File: src/rtl/split_channels_if.sv
// rtl/split_channels_if.sv - merged-stream input and paired-channel output bundle
// The master side drives the merged word stream; the slave side returns aligned channel pairs.
interface split_channels_if #(
   parameter int DATA_WIDTH = 8
);
   logic                         data_valid_i;
   logic signed [DATA_WIDTH-1:0] data_i;
   logic                         sop_i;
   logic                         eop_i;
   logic                         sof_i;
   logic                         eof_i;
   logic signed [DATA_WIDTH-1:0] data_lo;
   logic signed [DATA_WIDTH-1:0] data_ro;
   logic                         data_valid_o;
   logic                         sop_o;
   logic                         eop_o;
   logic                         sof_o;
   logic                         eof_o;
   logic                         err_o;

   modport master (
      output data_valid_i, data_i, sop_i, eop_i, sof_i, eof_i,
      input  data_lo, data_ro, data_valid_o, sop_o, eop_o, sof_o, eof_o, err_o
   );

   modport slave (
      input  data_valid_i, data_i, sop_i, eop_i, sof_i, eof_i,
      output data_lo, data_ro, data_valid_o, sop_o, eop_o, sof_o, eof_o, err_o
   );
endinterface

File: src/rtl/split_channels.sv
// rtl/split_channels.sv - split interleaved left/right half-groups into aligned channel pairs
// Left half is buffered; each right word leaves together with its matching left word.
module split_channels #(
   parameter int DATA_WIDTH = 8,
   parameter int HALF_LEN   = 16
) (
   input  logic             clk,
   input  logic             reset,
   split_channels_if.slave  bus
);
   localparam int IDX_W = $clog2(2 * HALF_LEN);
   localparam int LB_W  = IDX_W - 1;
   localparam logic [IDX_W-1:0] IDX_HALF     = IDX_W'(HALF_LEN);
   localparam logic [IDX_W-1:0] IDX_FILL_END = IDX_W'(HALF_LEN - 1);
   localparam logic [IDX_W-1:0] IDX_LAST     = IDX_W'(2 * HALF_LEN - 1);

   typedef enum logic {
      FILL_L = 1'b0,
      EMIT_R = 1'b1
   } state_t;

   state_t                       state_q, state_d;
   logic [IDX_W-1:0]             idx_q, idx_d;
   logic                         pend_sop_q, pend_sop_d;
   logic                         pend_sof_q, pend_sof_d;
   logic                         err_q, err_d;
   logic                         valid_q, valid_d;
   logic                         sop_q, sop_d;
   logic                         eop_q, eop_d;
   logic                         sof_q, sof_d;
   logic                         eof_q, eof_d;
   logic signed [DATA_WIDTH-1:0] lo_q, lo_d;
   logic signed [DATA_WIDTH-1:0] ro_q, ro_d;

   logic signed [DATA_WIDTH-1:0] lbuf [HALF_LEN];
   logic                         lbuf_we;
   logic [LB_W-1:0]              lbuf_waddr;
   logic signed [DATA_WIDTH-1:0] lbuf_rdata;
   logic                         sop_resync;
   logic                         eop_resync;

   // HALF_LEN is a power of two, so idx - HALF_LEN is just the low bits in EMIT_R
   assign lbuf_rdata = lbuf[idx_q[LB_W-1:0]];

   assign sop_resync = bus.data_valid_i && bus.sop_i && ((idx_q != '0) || bus.eop_i);
   assign eop_resync = bus.data_valid_i && bus.eop_i && !bus.sop_i && (idx_q != IDX_LAST);

   always_comb begin
      state_d    = state_q;
      idx_d      = idx_q;
      pend_sop_d = pend_sop_q;
      pend_sof_d = pend_sof_q;
      err_d      = err_q;
      valid_d    = 1'b0;
      sop_d      = 1'b0;
      eop_d      = 1'b0;
      sof_d      = 1'b0;
      eof_d      = 1'b0;
      lo_d       = lo_q;
      ro_d       = ro_q;
      lbuf_we    = 1'b0;
      lbuf_waddr = idx_q[LB_W-1:0];

      if (sop_resync) begin
         // Abandon the partial group and restart it with this word as idx 0
         err_d      = 1'b1;
         lbuf_we    = 1'b1;
         lbuf_waddr = '0;
         idx_d      = IDX_W'(1);
         state_d    = FILL_L;
         pend_sop_d = 1'b1;
         pend_sof_d = bus.sof_i;
      end else if (bus.data_valid_i) begin
         if (state_q == FILL_L) begin
            lbuf_we = 1'b1;
            if (idx_q == '0) begin
               pend_sop_d = bus.sop_i;
               pend_sof_d = bus.sof_i;
            end
            idx_d = idx_q + IDX_W'(1);
            if (idx_q == IDX_FILL_END) begin
               state_d = EMIT_R;
            end
         end else begin
            valid_d = 1'b1;
            lo_d    = lbuf_rdata;
            ro_d    = bus.data_i;
            if (idx_q == IDX_HALF) begin
               sop_d      = pend_sop_q;
               sof_d      = pend_sof_q;
               pend_sop_d = 1'b0;
               pend_sof_d = 1'b0;
            end
            if ((idx_q == IDX_LAST) || eop_resync) begin
               eop_d      = bus.eop_i;
               eof_d      = bus.eof_i;
               idx_d      = '0;
               state_d    = FILL_L;
               pend_sop_d = 1'b0;
               pend_sof_d = 1'b0;
            end else begin
               idx_d = idx_q + IDX_W'(1);
            end
         end

         // Early end of group: close it out regardless of which half we were in
         if (eop_resync) begin
            err_d      = 1'b1;
            idx_d      = '0;
            state_d    = FILL_L;
            pend_sop_d = 1'b0;
            pend_sof_d = 1'b0;
         end
      end
   end

   always_ff @(posedge clk) begin
      if (reset) begin
         state_q    <= FILL_L;
         idx_q      <= '0;
         pend_sop_q <= 1'b0;
         pend_sof_q <= 1'b0;
         err_q      <= 1'b0;
         valid_q    <= 1'b0;
         sop_q      <= 1'b0;
         eop_q      <= 1'b0;
         sof_q      <= 1'b0;
         eof_q      <= 1'b0;
         lo_q       <= '0;
         ro_q       <= '0;
      end else begin
         state_q    <= state_d;
         idx_q      <= idx_d;
         pend_sop_q <= pend_sop_d;
         pend_sof_q <= pend_sof_d;
         err_q      <= err_d;
         valid_q    <= valid_d;
         sop_q      <= sop_d;
         eop_q      <= eop_d;
         sof_q      <= sof_d;
         eof_q      <= eof_d;
         lo_q       <= lo_d;
         ro_q       <= ro_d;
      end
   end

   always_ff @(posedge clk) begin
      if (lbuf_we) begin
         lbuf[lbuf_waddr] <= bus.data_i;
      end
   end

   assign bus.data_lo      = lo_q;
   assign bus.data_ro      = ro_q;
   assign bus.data_valid_o = valid_q;
   assign bus.sop_o        = sop_q;
   assign bus.eop_o        = eop_q;
   assign bus.sof_o        = sof_q;
   assign bus.eof_o        = eof_q;
   assign bus.err_o        = err_q;
endmodule

File: src/flat_wrapper.sv
// flat-port wrapper written by rule: the top's interface ports become plain ports
module split_channels_flat 
#(
   parameter int DATA_WIDTH = 8,
   parameter int HALF_LEN   = 16
)
  (clk, reset, bus_data_valid_i, bus_data_i, bus_sop_i, bus_eop_i, bus_sof_i, bus_eof_i, bus_data_lo, bus_data_ro, bus_data_valid_o, bus_sop_o, bus_eop_o, bus_sof_o, bus_eof_o, bus_err_o);
  split_channels_if #(.DATA_WIDTH(DATA_WIDTH)) bus_i ();
  input  logic clk;
  input  logic reset;
  input wire logic [$bits(bus_i.data_valid_i)-1:0] bus_data_valid_i;
  input wire logic [$bits(bus_i.data_i)-1:0] bus_data_i;
  input wire logic [$bits(bus_i.sop_i)-1:0] bus_sop_i;
  input wire logic [$bits(bus_i.eop_i)-1:0] bus_eop_i;
  input wire logic [$bits(bus_i.sof_i)-1:0] bus_sof_i;
  input wire logic [$bits(bus_i.eof_i)-1:0] bus_eof_i;
  output wire logic [$bits(bus_i.data_lo)-1:0] bus_data_lo;
  output wire logic [$bits(bus_i.data_ro)-1:0] bus_data_ro;
  output wire logic [$bits(bus_i.data_valid_o)-1:0] bus_data_valid_o;
  output wire logic [$bits(bus_i.sop_o)-1:0] bus_sop_o;
  output wire logic [$bits(bus_i.eop_o)-1:0] bus_eop_o;
  output wire logic [$bits(bus_i.sof_o)-1:0] bus_sof_o;
  output wire logic [$bits(bus_i.eof_o)-1:0] bus_eof_o;
  output wire logic [$bits(bus_i.err_o)-1:0] bus_err_o;
  assign bus_i.data_valid_i = bus_data_valid_i;
  assign bus_i.data_i = bus_data_i;
  assign bus_i.sop_i = bus_sop_i;
  assign bus_i.eop_i = bus_eop_i;
  assign bus_i.sof_i = bus_sof_i;
  assign bus_i.eof_i = bus_eof_i;
  assign bus_data_lo = bus_i.data_lo;
  assign bus_data_ro = bus_i.data_ro;
  assign bus_data_valid_o = bus_i.data_valid_o;
  assign bus_sop_o = bus_i.sop_o;
  assign bus_eop_o = bus_i.eop_o;
  assign bus_sof_o = bus_i.sof_o;
  assign bus_eof_o = bus_i.eof_o;
  assign bus_err_o = bus_i.err_o;
  split_channels #(.DATA_WIDTH(DATA_WIDTH), .HALF_LEN(HALF_LEN)) u_core (.clk(clk), .reset(reset), .bus(bus_i));
endmodule
File: config.mk
export PLATFORM = asap7
export DESIGN_NAME = split_channels_flat
export DESIGN_NICKNAME = d
export VERILOG_FILES = /design/src/rtl/split_channels_if.sv /design/src/rtl/split_channels.sv /design/src/flat_wrapper.sv
export SDC_FILE = /design/constraint.sdc
export NUM_CORES = 1
export LEC_CHECK = 0
export BUFFER_PORTS_ARGS = -buffer_cell BUFx2_ASAP7_75t_R
export CORE_AREA = 1 1 20.1 20.3
export CORNER = BC
export CTS_CLUSTER_DIAMETER = 40
export DETAILED_ROUTE_END_ITERATION = 10
export DIE_AREA = 0 0 21.1 21.3
export MAX_ROUTING_LAYER = M5
export PLACE_DENSITY = 0.48
export SETUP_SLACK_MARGIN = 10.0
export SLEW_MARGIN = 0
export SYNTH_ARGS = -nofsm -noshare
export SYNTH_HDL_FRONTEND = slang
export SYNTH_SLANG_ARGS = --single-unit
File: constraint.sdc
# times in ps, capacitances in fF
create_clock -name clk -period 180 [get_ports clk]
set_input_delay 27 -clock clk [delete_from_list [all_inputs] [get_ports clk]]
set_output_delay 27 -clock clk [all_outputs]
set_load 2 [all_outputs]
* Word-level counts from Yosys, hierarchy flattened
Memories as Yosys holds them, arrays and structs flattened. A register that Yosys moved wholly into a read port is not among the register bits.
Index checks and enable logic that the tools add are counted.
** Storage, ports and cells
- Memory bits (read-only) :: 0
- Bits in latches :: 0
- RAM bits :: 128
- Logic and storage cells :: 75
- Memories :: 1
- Input port bits :: 15
- Output and inout port bits :: 22
- Flip-flop bits (word level) :: 22
** Operators by class
- Reduce and logical (&&, ||, !) cells :: 20
- $lt $le $gt $ge :: 0
- Equality and inequality tests :: 5
- $mul :: 0
- $add $sub $neg :: 1
- Muxes and demuxes :: 31
- Divide/modulo/power cells :: 0
- Bitwise logic cells :: 5
- Shift-type cells :: 0
** Memories
- u_core.lbuf :: depth 16, bits a word 8, read ports 1, clocked after memory_dff 1, wr ports 1, line split_channels.sv:35 : logic signed [DATA_WIDTH-1:0] lbuf [HALF_LEN];
** Operators with widths (number)
- $mux 1 :: 27
- $mux 5 :: 3
- $eq 5x5->1 const B :: 2
- $ne 5x5->1 const B :: 2
- $reduce_or 5->1 :: 2
- $reduce_and 3->1 :: 2
- $add 5x1->5 const B :: 1
- $eq 5x4->1 const B :: 1
- $logic_and 1x1->1 :: 5
- $logic_not 5->1 :: 1
- $not 1->1 :: 5
- $reduce_bool 5->1 :: 1
- $mux 4 :: 1
- $reduce_bool 2->1 :: 2
- $reduce_bool 4->1 :: 1
- $reduce_or 3->1 :: 1
- $logic_or 1x1->1 :: 2
- $reduce_and 2->1 :: 1
- $reduce_or 2->1 :: 1
- $logic_not 1->1 :: 1

* Depth between registers and ports, before layout
Gate-level depths: netlist of run 1.
- Word-level depth :: 9
- Depth in mapped cells :: 8
- Mapped depth without buffers :: 5

* Least setup slack after synthesis of run 1
Ideal clock, no wire load.
- Kind :: reg-to-reg
- From :: register u_core.idx_q[3]
- To :: memory u_core.lbuf[14][5]
- Arrival time :: 187.7 ps
- Setup slack :: -22.8 ps
- Buffers on the path :: 2
- Data required time :: 164.9 ps
- Period minus slack after synthesis :: 202.8 ps
- Stages on the path, launching flop included :: 8
- Library setup time :: 15.1 ps
- Cells stage by stage :: DFFHQNx1 INVx1 AND3x1 BUFx2 NAND2x1 BUFx2 NAND2x1 OA21x2
** Between the ends
- Cells in the longest elaborated chain, start to end :: 6
- Elaborated cells between the ends (all ways) :: 7
- Classes of those cells :: 4 x mux; 3 x reduce/logical
** Ends and longest elaborated chain
- start, declared :: line split_channels.sv:23 : logic [IDX_W-1:0] idx_q, idx_d;
- start signal, assigned :: line split_channels.sv:133 : idx_q <= idx_d;
- $reduce_bool 5->1 :: line split_channels.sv:45 : assign sop_resync = bus.data_valid_i && bus.sop_i && ((idx_q != '0) || bus.eop_i);
- $logic_or 1x1->1 :: line split_channels.sv:45
- $logic_and 1x1->1 :: line split_channels.sv:45
- $mux 1 :: line split_channels.sv:64 : if (sop_resync) begin
- $mux 1 :: line split_channels.sv:148 : if (lbuf_we) begin
- $mux 1 (implied by the code) :: line split_channels.sv:149 : lbuf[lbuf_waddr] <= bus.data_i;
- end, declared :: line split_channels.sv:35
Several ways; a longest one is shown, not always the timed one.

* Final worst setup path of run 1
- From :: register u_core.idx_q[1]
- To :: register u_core.lo_q[5] (netlist: u_core.bus.data_lo[5]) (read register of u_core.lbuf)
** Between the ends
- Cells in the longest elaborated chain, start to end :: 5
** Ends and longest elaborated chain
- $reduce_bool 5->1 :: line split_channels.sv:45
- $logic_or 1x1->1 :: line split_channels.sv:45
- $logic_and 1x1->1 :: line split_channels.sv:45
- $not 1->1 (no source line)
- $reduce_and 3->1 (no source line)
- end, declared :: line split_channels.sv:32 : logic signed [DATA_WIDTH-1:0] lo_q, lo_d;
Several ways; a longest one is shown, not always the timed one.
A chain may end at the register's enable or synchronous reset.

==> results of run 1 <==
-- flip-flops by register name (all words and copies together), names as in the netlist, 5 cells and up --
register and cells:
u_core.idx_q 5, u_core.lbuf 128, u_core.bus.data_ro 8, u_core.bus.data_lo 8
-- routing by layer --
metal | wire length (um) | vias to the layer above | part of all wire, %
M7 | 0 | - | 0
M6 | 0 | 0 | 0
M5 | 28 | 0 | 1.1
M4 | 105 | 22 | 4.1
M3 | 1235 | 210 | 49
M2 | 1172 | 4231 | 46
M1 | - | 3039 | -
-- worst reg2reg max path: stages, from the launching register on --
cell      delay [ps]
DFFHQNx3          55
BUFx12f           19
BUFx12f           25
NAND2x1           11
OA211x2           25
OR3x1             25
AND4x1            16
AO221x1           21
-- area by class of cell --
class | instances | area [sq um] | share of cell area [%]
clock buffers | 23 | 4.782 | 3.673
clock inverters | 9 | 0.8311 | 0.6383
inverters | 101 | 4.447 | 3.415
multi-input cells | 542 | 55.70 | 42.78
flip-flops and latches | 158 | 46.12 | 35.42
well taps | 142 | 4.141 | 3.180
repair buffers | 135 | 14.19 | 10.90
-- what timing repair did --
action                                  CTS  global route
endpoints found under the setup margin  156           157
gates resized for setup                  42            43
endpoints found under the hold margin     9             1
setup buffers                            11             0
gates cloned                              8             3
pin swaps                                14            12
hold buffers                             10             1
-- layout by cell type (no fill, tap or decap), types with 2 or more instances in the layout --
cell type / Yosys / final
NAND2x1: 104 / 100
AND2x6: 0 / 5
BUFx6f: 4 / 31
NAND2x2: 1 / 6
AND2x4: 2 / 6
OR3x1: 27 / 27
AOI21x1: 4 / 4
INVx2: 0 / 2
OR2x2: 5 / 5
AND4x2: 1 / 5
NOR2x2: 0 / 28
NOR2x1: 100 / 72
BUFx2: 53 / 50
BUFx3: 2 / 46
AND3x2: 0 / 2
BUFx4f: 1 / 4
AND4x1: 13 / 9
BUFx12f: 3 / 7
INVx3: 0 / 4
INVx6: 0 / 2
AND3x1: 16 / 9
BUFx10: 0 / 16
AO21x2: 3 / 4
OAI21x1: 6 / 6
INVx1: 101 / 99
AO21x1: 113 / 112
OA211x2: 67 / 67
AO31x2: 2 / 2
BUFx24: 0 / 2
INVx5: 0 / 3
DFFHQNx1: 158 / 156
NAND3x2: 0 / 2
AND2x2: 9 / 3
AND3x4: 1 / 7
OA21x2: 49 / 49
AO221x1: 8 / 8
-- path summary, 6_finish.rpt --
check | startpoint | endpoint | slack, ps | cells after the start
setup / recovery | u_core.idx_q[1] | u_core.bus.data_lo[5] | -22 | 7
hold / removal | bus_data_i[1] | u_core.lbuf[0][1] | 1 | 2
setup reg to reg | u_core.idx_q[1] | u_core.bus.data_lo[5] | -22 | 7
hold reg to reg | u_core.pend_sop_q | u_core.bus.sop_o | 36 | 1
-- power breakdown --
part	total (mW)	switching (mW)	internal [mW]
combinational	0.589	0.245	0.344
sequential	1.61	0.108	1.51
clock	1.34	0.564	0.776
-- cells by family (layout without fill, tap and decap cells) --
group           count (synthesis)  count (layout)  synth area share (%)
flops                         158             158                 42.81
compound gates                253             253                 24.14
simple gates                  284             289                 23.80
buf+inv                       164             268                 9.240
-- through the flow --
step / power, mW / hold WS (ps) / utilization (%) / instance area [sq um] / cells
floorplan: 2.061 / 27.54 / - / 108.9 / 859
global placement: 2.148 / 36.11 / 32.00 / 116.9 / 1045
detailed placement: 2.148 / 36.11 / 32.00 / 116.9 / 1045
CTS: 3.517 / 0.4479 / 34.90 / 127.5 / 1106
global route: 3.629 / 0.9285 / 35.63 / 130.2 / 1110
finish: 3.543 / 1.010 / 35.63 / 130.2 / 1110
==> qor.yml, run 1 <==
status: "complete, but fails checks"
violations: "negative setup slack"
cts.path.max_buffers: 2
num_rows: 71
syn2layout_area_growth_pct: 20.99
antennaDiodeCount: 0
end_kind: "flip-flop"
start_util_pct: 29.45
drt-total-wl_um: 2541
min_period_ps: 201.8
tns_ps: -905.0
ys_types: 31
route.detailed.drc: 0
via_per_inst: 6.759
synth_nets: 874
pre_cts_slack_ps: -16.22
synth_cells: 859
yosysMostFrequentCell: "DFFHQNx1"
cts-buffers-inserted: 17
netlist_area_sq_um: 107.6
synthTopCellsByCount: "158 x DFFHQNx1, 113 x AO21x1, 104 x NAND2x1"
cts_tree: "built"
hold_viol: 0
cp.required_ps: 239
fin_skew_ps: 4.473
drive_gt1_share_pct: 37.40
grt-ovfl-total: 0
synthFlopType: "DFFHQNx1"
synth-seq-cells: 158
cpLargestDelayFamily: "flip-flops"
grt_util_m4_pct: 1.441
grt_max_degree: 25
busiest_layer: "M2"
grt_use_m2_pct: 16.53
hpwl_um: 1618
path_buf_inv: 2
cap_violations: 0
gp_congestion: 0.5984
portBuffers: 36
max_slew_margin_pct: 77.08
fillerInstances: 1746
rsz0062_at_grt: "true"
cp_slowest_cell: "DFFHQNx3"
grt_first_pass_wirelength_um: 3796
synth_area_leaders: "DFFHQNx1 43%, AO21x1 9.2%, NAND2x1 8.5%, NOR2x1 8.1%, OA211x2 7.3%"
crit_path_max_incr_delay_ps: 55
dr.pass1.iters: 4
vdd_ir_drop_max_uv: 9493
async_reset_ff_share_pct: 0
drtAntennaViolNets: 0
cp_cell_sequence: "BUFx12f, BUFx12f, NAND2x1, OA211x2, OR3x1, AND4x1, AO221x1"
setup_viol: 114
yosysSeqAreaShare_pct: 42.81
use_m3_pct: 13.70
fin_crit_sh_pct: 112.1
path_max_fanout: 17
grt_usage_pct: 8.834
slew_violations: 0
design.core.area_sq_um: 365.4
routedWlPerCell_um: 2.289
die_area_sq_um: 449.4
first_iter_violations: 156
cts_max_level: 4
cts.clk_slew.worst_paths_ps: 15
cp_common_cell: "BUFx12f"
io_pins: 37
p_per_area_nw_per_um2: 27210
fp.dieW_um: 21.10
hold_class: "input pin to flip-flop"
syn_avg_cell_area_sq_um: 0.1253
yosys.area.top_type: "DFFHQNx1"
vias: 7502
fin_nets: 970
synth_top_area_share_pct: 42.81
clock_tree.root_cell: "BUFx4"
grt_pass1_vias: 6844
max_freq_mhz: 4956
p_leak_nw: 93.43
clkLatencyLatePin_ps: 64
cts.sinks: 158
yosys_warnings: 1
fp.dieH_um: 21.30
start_kind: "flip-flop"
path_class: "flip-flop to flip-flop"
fin_ws_ps: -21.76
worstPathArrival_ps: 260
worst_slew_pin_slew_ps: 73.33
No activity file was read; power rests on OpenSTA's default activity.
==> inputs of run 2 (changes only) <==
--- a/config.mk
+++ b/config.mk
@@ -12,5 +12,4 @@
 export DETAILED_ROUTE_END_ITERATION = 10
 export DIE_AREA = 0 0 21.1 21.3
-export MAX_ROUTING_LAYER = M5
 export PLACE_DENSITY = 0.48
 export SETUP_SLACK_MARGIN = 10.0
==> constraint.sdc (replaced) <==
# times in ps, capacitances in fF
create_clock -name clk -period 180 [get_ports clk]
set_input_delay 18 -clock clk [delete_from_list [all_inputs] [get_ports clk]]
set_output_delay 18 -clock clk [all_outputs]
set_load 2 [all_outputs]
==> run 2 against run 1 <==
Clock skew is 0.33 ps lower. Critical endpoint is now u_core.bus.data_lo[6]. Highest routed layer unchanged. Die area did not move. Core utilization increased by 0.64 points. The flow still finishes with violations (negative setup slack). First-iteration DRC count up 46%. Clock power up 8%. Critical path type unchanged. Worst hold slack gained 1.4 ps.
==> qor.yml, run 2 (synthesis gave the netlist of run 1 again) <==
status: "complete, but fails checks"  # unchanged
violations: "negative setup slack"  # unchanged
intPower_mw: 2.778  # was 2.627 mW
fin_ws_ps: -16.66  # was -21.76 ps
gp_congestion: 0.5630  # was 0.5984
rsz0062_at_grt: "true"  # unchanged
cts-buffers-inserted: 17  # unchanged
grt_usage_pct: 6.965  # was 8.834%
cts.path.max_buffers: 2  # unchanged
max_freq_mhz: 5085  # was 4956 MHz
cp_slowest_cell: "DFFHQNx3"  # unchanged
setup_viol: 129  # was 114
min_period_ps: 196.7  # was 201.8 ps
grt_max_degree: 25  # unchanged
power_mw: 3.662  # was 3.543 mW
final_cells: 1123  # was 1110
p_per_area_nw_per_um2: 27630  # was 27210 nW/um^2
tns_ps: -1164  # was -905.0 ps
hold_class: "input pin to flip-flop"  # unchanged
fin_skew_ps: 4.142  # was 4.473 ps
drive_gt1_share_pct: 40.06  # was 37.40%
vdd_ir_drop_max_uv: 7339  # was 9493 uV
via_per_inst: 6.768  # was 6.759
power_frac_seq_pct: 44.1  # was 45.6%
path_max_fanout: 16  # was 17
fp.dieH_um: 21.30  # unchanged
multi_input_area_sq_um: 56.93  # was 55.70 sq um
cts.clk_slew.worst_paths_ps: 13  # was 15 ps
p_leak_nw: 95.95  # was 93.43 nW
syn2layout_area_growth_pct: 23.17  # was 20.99%
final_cell_mix: "155 x DFFHQNx1, 112 x AO21x1, 99 x INVx1, 98 x NAND2x1, 67 x OA211x2"  # was 156 x DFFHQNx1, 112 x AO21x1, 100 x NAND2x1, 99 x INVx1, 72 x NOR2x1
portBuffers: 36  # unchanged
clkLatencyLatePin_ps: 64  # about the same
fp.dieW_um: 21.10  # unchanged
cts_max_level: 4  # unchanged
design.core.area_sq_um: 365.4  # unchanged
final-seq-area_sq_um: 46.13  # was 46.12 sq um
worstPathArrival_ps: 255  # was 260 ps
comb_power_share_pct: 16.2  # was 16.6%
end_kind: "flip-flop"  # unchanged
grt_pass1_vias: 6893  # was 6844
cts_tree: "built"  # unchanged
first_iter_violations: 228  # was 156
path_class: "flip-flop to flip-flop"  # unchanged
cp_cell_sequence: "BUFx6f, BUFx12f, NAND2x1, OA211x2, OR3x1, AND4x1, AO221x1"  # was BUFx12f, BUFx12f, NAND2x1, OA211x2, OR3x1, AND4x1, AO221x1
fin_nets: 984  # was 970
num_rows: 71  # unchanged
antennaDiodeCount: 0  # unchanged
drtAntennaViolNets: 0  # unchanged
vias: 7600  # was 7502
fillerInstances: 1714  # was 1746
hpwl_um: 1597  # was 1618 um
m2Wirelength_um: 1197  # was 1172 um
wl_m4_um: 115  # was 105 um
start_kind: "flip-flop"  # unchanged
dr.pass1.iters: 4  # unchanged
slew_violations: 0  # unchanged
drt-total-wl_um: 2587  # was 2541 um
largest_register: "u_core.lbuf"  # unchanged
routedWlPerCell_um: 2.304  # was 2.289 um
final_common_cell: "DFFHQNx1"  # unchanged
top_layer_used: "M5"  # unchanged
grt_first_pass_wirelength_um: 3900  # was 3796 um
hold_ws_ps: 2.430  # was 1.010 ps
cap_violations: 0  # unchanged
route.detailed.drc: 0  # unchanged
start_util_pct: 29.45  # unchanged
io_pins: 37  # unchanged
die_area_sq_um: 449.4  # unchanged
largest_register_ff_count: 128  # unchanged
path_buf_inv: 2  # unchanged
clock_tree.root_cell: "BUFx4"  # unchanged
m3_length_um: 1245  # was 1235 um
grt-ovfl-total: 0  # unchanged
cts.sinks: 158  # unchanged
fin_crit_sh_pct: 109.3  # was 112.1%
switching_power_mw: 0.8834  # was 0.9164 mW
cpLargestDelayFamily: "flip-flops"  # unchanged
r2r_slack_ps: -17  # was -22 ps
dp.cells: 1045  # unchanged
hold_viol: 0  # unchanged
pre_cts_slack_ps: -17.73  # was -16.22 ps
crit_path_max_incr_delay_ps: 55  # about the same
cp.required_ps: 239  # about the same
swShare_pct: 24.13  # was 25.86%
clkPwrFrac_pct: 39.7  # was 37.8%
max_slew_margin_pct: 77.52  # was 77.08%
worst_slew_pin_slew_ps: 71.93  # was 73.33 ps
run 2: area by class of cell:
| cell class | instances | share of cell area [%] |
|---|---|---|
| multi-input combinational | 544 | 42.95 |
| sequential | 158 | 34.80 |
| timing repair buffer | 147 | 11.11 |
| clock buffer | 27 | 4.411 |
| inverter | 101 | 3.355 |
| tap | 142 | 3.124 |
| clock inverter | 4 | 0.2420 |
run 2: path summary, 6_finish.rpt:
kind / startpoint / to / cells after the start
worst max-delay path: u_core.idx_q[1] / u_core.bus.data_lo[6] / 7
worst min-delay path: bus_data_i[6] / u_core.lbuf[10][6] / 3
worst max register to register: u_core.idx_q[1] / u_core.bus.data_lo[6] / 7
worst min register to register: u_core.pend_sop_q / u_core.bus.sop_o / 1
run 2: power groups by stage:
| stage | Sequential [mW] | Clock [mW] | Combinational [mW] |
|---|---|---|---|
| after floorplan | 1.63 | 0 | 0.436 |
| after CTS | 1.61 | 1.47 | 0.587 |
| after global routing | 1.62 | 1.51 | 0.619 |
| after detailed placement | 1.63 | 0 | 0.516 |
| after global placement | 1.63 | 0 | 0.516 |
| final | 1.62 | 1.45 | 0.592 |
run 2: through the flow:
| stage | instance area, sq um | utilization, % |
|---|---|---|
| 2_1_floorplan | 108.9 | - |
| 3_3_place_gp | 116.9 | 32.00 |
| 3_5_place_dp | 116.9 | 32.00 |
| 4_1_cts | 130.5 | 35.72 |
| 5_1_grt | 132.5 | 36.27 |
| 6_report | 132.5 | 36.27 |
run 2: worst register-to-register path: stages, from the launching register on:
cell	delay (ps)
DFFHQNx3	55
BUFx6f	20
BUFx12f	23
NAND2x1	12
OA211x2	26
OR3x1	23
AND4x1	14
AO221x1	21
run 2: per-layer routing:
metal,vias up,global-route usage [%]
M7,-,0
M6,0,0
M5,0,1.506
M4,23,1.569
M3,227,13.78
M2,4280,16.99
M1,3070,-
run 2: repair_timing:
item	4_1_cts	5_1_grt
hold buffers	22	0
setup buffers	11	1
pin swaps	27	9
gates cloned	11	2
endpoints found under the setup margin	156	157
gates resized for setup	73	30
hold endpoints to repair	123	0
==> inputs of run 3 (changes only) <==
- CTS_BUF_LIST: unset -> BUFx4_ASAP7_75t_R BUFx8_ASAP7_75t_R
- clock period: 180 -> 170 ps (I/O delays scaled with it)
==> run 3 against run 2 <==
The flow still finishes with violations (negative setup slack). Register-to-register slack got worse by 12 ps. Combinational power rose by 8.1%. Wire length up 1.9%. Fmax fell by 0.88%.
==> qor.yml, run 3 (synthesis gave the netlist of run 1 again) <==
end_kind: "flip-flop"  # unchanged
m3_length_um: 1278  # was 1245 um
drive_gt1_share_pct: 39.96  # was 40.06%
largest_register: "u_core.lbuf"  # unchanged
antennaDiodeCount: 0  # unchanged
min-delay-start: "bus_data_valid_i"  # was bus_data_i[6]
r2r_slack_ps: -28  # was -17 ps
first_iter_violations: 202  # was 228
start_kind: "flip-flop"  # unchanged
design.core.area_sq_um: 365.4  # unchanged
grt_first_pass_wirelength_um: 3954  # was 3900 um
setup_viol: 134  # was 129
cp_slowest_cell: "DFFHQNx3"  # unchanged
fillerInstances: 1753  # was 1714
route.detailed.drc: 0  # unchanged
path_max_fanout: 10  # was 16
worstPathArrival_ps: 254  # was 255 ps
tns_ps: -2070  # was -1164 ps
portBuffers: 36  # unchanged
cp_cell_sequence: "BUFx6f, BUFx6f, NAND2x1, OA211x2, OR3x1, AND4x1, AO221x1"  # was BUFx6f, BUFx12f, NAND2x1, OA211x2, OR3x1, AND4x1, AO221x1
drtAntennaViolNets: 0  # unchanged
cts-buffers-inserted: 17  # unchanged
gp_congestion: 0.5711  # was 0.5630
drt-total-wl_um: 2635  # was 2587 um
num_rows: 71  # unchanged
fp.dieH_um: 21.30  # unchanged
vias: 7791  # was 7600
reg2reg_from: "u_core.idx_q[1]"  # unchanged
fin_skew_ps: 5.522  # was 4.142 ps
cts.clk_slew.worst_paths_ps: 14  # was 13 ps
wl_m4_um: 134  # was 115 um
cpLargestDelayFamily: "flip-flops"  # unchanged
max_freq_mhz: 5040  # was 5085 MHz
holdPathStages: 4  # was 3
cp_common_cell: "BUFx6f"
final_cells: 1118  # was 1123
hold_viol: 0  # unchanged
slew_violations: 0  # unchanged
path_class: "flip-flop to flip-flop"  # unchanged
via_per_inst: 6.969  # was 6.768
min_to: "u_core.state_q"  # was u_core.lbuf[10][6]
cap_violations: 0  # unchanged
dp.cells: 1043  # was 1045
m2Wirelength_um: 1192  # was 1197 um
hpwl_um: 1642  # was 1597 um
clock_tree.root_cell: "BUFx4"  # unchanged
io_pins: 37  # unchanged
crit_path_max_incr_delay_ps: 56  # was 55 ps
cts.path.max_buffers: 2  # unchanged
grt_usage_pct: 7.123  # was 6.965%
pre_cts_slack_ps: -29.04  # was -17.73 ps
cp.required_ps: 226  # was 239 ps
worst_slew_pin_slew_ps: 67.31  # was 71.93 ps
cts.sinks: 158  # unchanged
fp.dieW_um: 21.10  # unchanged
rsz0062_at_grt: "true"  # unchanged
dr.pass1.iters: 4  # unchanged
start_util_pct: 29.45  # unchanged
p_per_area_nw_per_um2: 26190  # was 27630 nW/um^2
p_leak_nw: 95.74  # was 95.95 nW
final_cell_mix: "154 x DFFHQNx1, 112 x AO21x1, 100 x NAND2x1, 98 x INVx1, 67 x OA211x2"  # was 155 x DFFHQNx1, 112 x AO21x1, 99 x INVx1, 98 x NAND2x1, 67 x OA211x2
fin_ws_ps: -28.41  # was -16.66 ps
violations: "negative setup slack"  # unchanged
max_slew_margin_pct: 78.97  # was 77.52%
grt_pass1_vias: 6912  # was 6893
min_period_ps: 198.4  # was 196.7 ps
grt-ovfl-total: 0  # unchanged
fin_crit_sh_pct: 116.7  # was 109.3%
syn2layout_area_growth_pct: 22.26  # was 23.17%
cts_tree: "built"  # unchanged
cts_max_level: 4  # unchanged
status: "complete, but fails checks"  # unchanged
fin_nets: 979  # was 984
reg2reg_to: "u_core.bus.data_lo[3]"  # was u_core.bus.data_lo[6]
routedWlPerCell_um: 2.357  # was 2.304 um
hold_class: "input pin to flip-flop"  # unchanged
r2r_cells: 7  # unchanged
vdd_ir_drop_max_uv: 7777  # was 7339 uV
clkLatencyLatePin_ps: 62  # was 64 ps
die_area_sq_um: 449.4  # unchanged
path_buf_inv: 2  # unchanged
largest_register_ff_count: 128  # unchanged
final_common_cell: "DFFHQNx1"  # unchanged
top_layer_used: "M5"  # unchanged
grt_max_degree: 19  # was 25
[run 3: changes by cell type in the layout (fill, tap and decap cells not counted), sizes merged]
cell and delta:
AND2 -1, BUF -11, INV +6, NAND2 +1
[run 3: report_power, final]
| part | switching (mW) | internal (mW) | leakage, nW | total, mW |
|---|---|---|---|---|
| registers | 0.118 | 1.59 | 22.8 | 1.71 |
| logic | 0.263 | 0.377 | 69.4 | 0.640 |
| clock network | 0.543 | 0.552 | 3.52 | 1.09 |
[run 3: routing by layer]
metal,up-vias,track usage (%)
M7,-,0
M6,0,0
M5,0,1.327
M4,34,1.364
M3,302,14.21
M2,4397,17.64
M1,3058,-
[run 3: metrics by stage]
stage               utilization, %  hold slack, ps  power (mW)  cell area [sq um]
floorplan                        -           17.54       2.183              109.1
global placement             32.05           30.22       2.285              117.1
detailed placement           32.05           30.17       2.285              117.1
CTS                          35.28        0.001298       3.435              128.9
global route                 36.01           1.935       3.541              131.6
finish                       36.01           3.175       3.446              131.6
[run 3: what timing repair did]
item / CTS / global route
pin swaps: 18 / 13
resized for setup: 89 / 36
gates cloned: 10 / 2
endpoints found under the setup margin: 157 / 157
setup buffers: 9 / 4
endpoints found under the hold margin: 114 / 1
hold buffers: 19 / 1
[run 3: worst min-delay path, delay by kind of cell]
kind | cells | cell delay (ps)
buffers and inverters | 2 | 34
AO/OA/AOI/OAI | 2 | 24
[run 3: worst max path at each step]
| stage | start | to | slack [ps] | cells past startpoint |
|---|---|---|---|---|
| after CTS | u_core.idx_q[1] | u_core.bus.data_lo[2] | -25 | 5 |
| final | u_core.idx_q[1] | u_core.bus.data_lo[3] | -28 | 7 |
| after global placement | u_core.idx_q[1] | u_core.bus.data_lo[0] | -29 | 7 |
| after global routing | u_core.idx_q[1] | u_core.bus.data_lo[3] | -32 | 7 |
| after detailed placement | u_core.idx_q[1] | u_core.bus.data_lo[0] | -29 | 7 |
| after floorplan | u_core.idx_q[2] | u_core.lbuf[2][6] | -26 | 8 |
[run 3: final cells by class]
class | instances | area (sq um) | area share (%)
clock buffers | 21 | 3.455 | 2.626
clock inverters | 10 | 0.7873 | 0.5984
inverters | 101 | 4.476 | 3.402
multi-input cells | 544 | 57.10 | 43.40
flip-flops and latches | 158 | 46.15 | 35.07
well taps | 142 | 4.141 | 3.147
repair buffers | 142 | 15.47 | 11.76
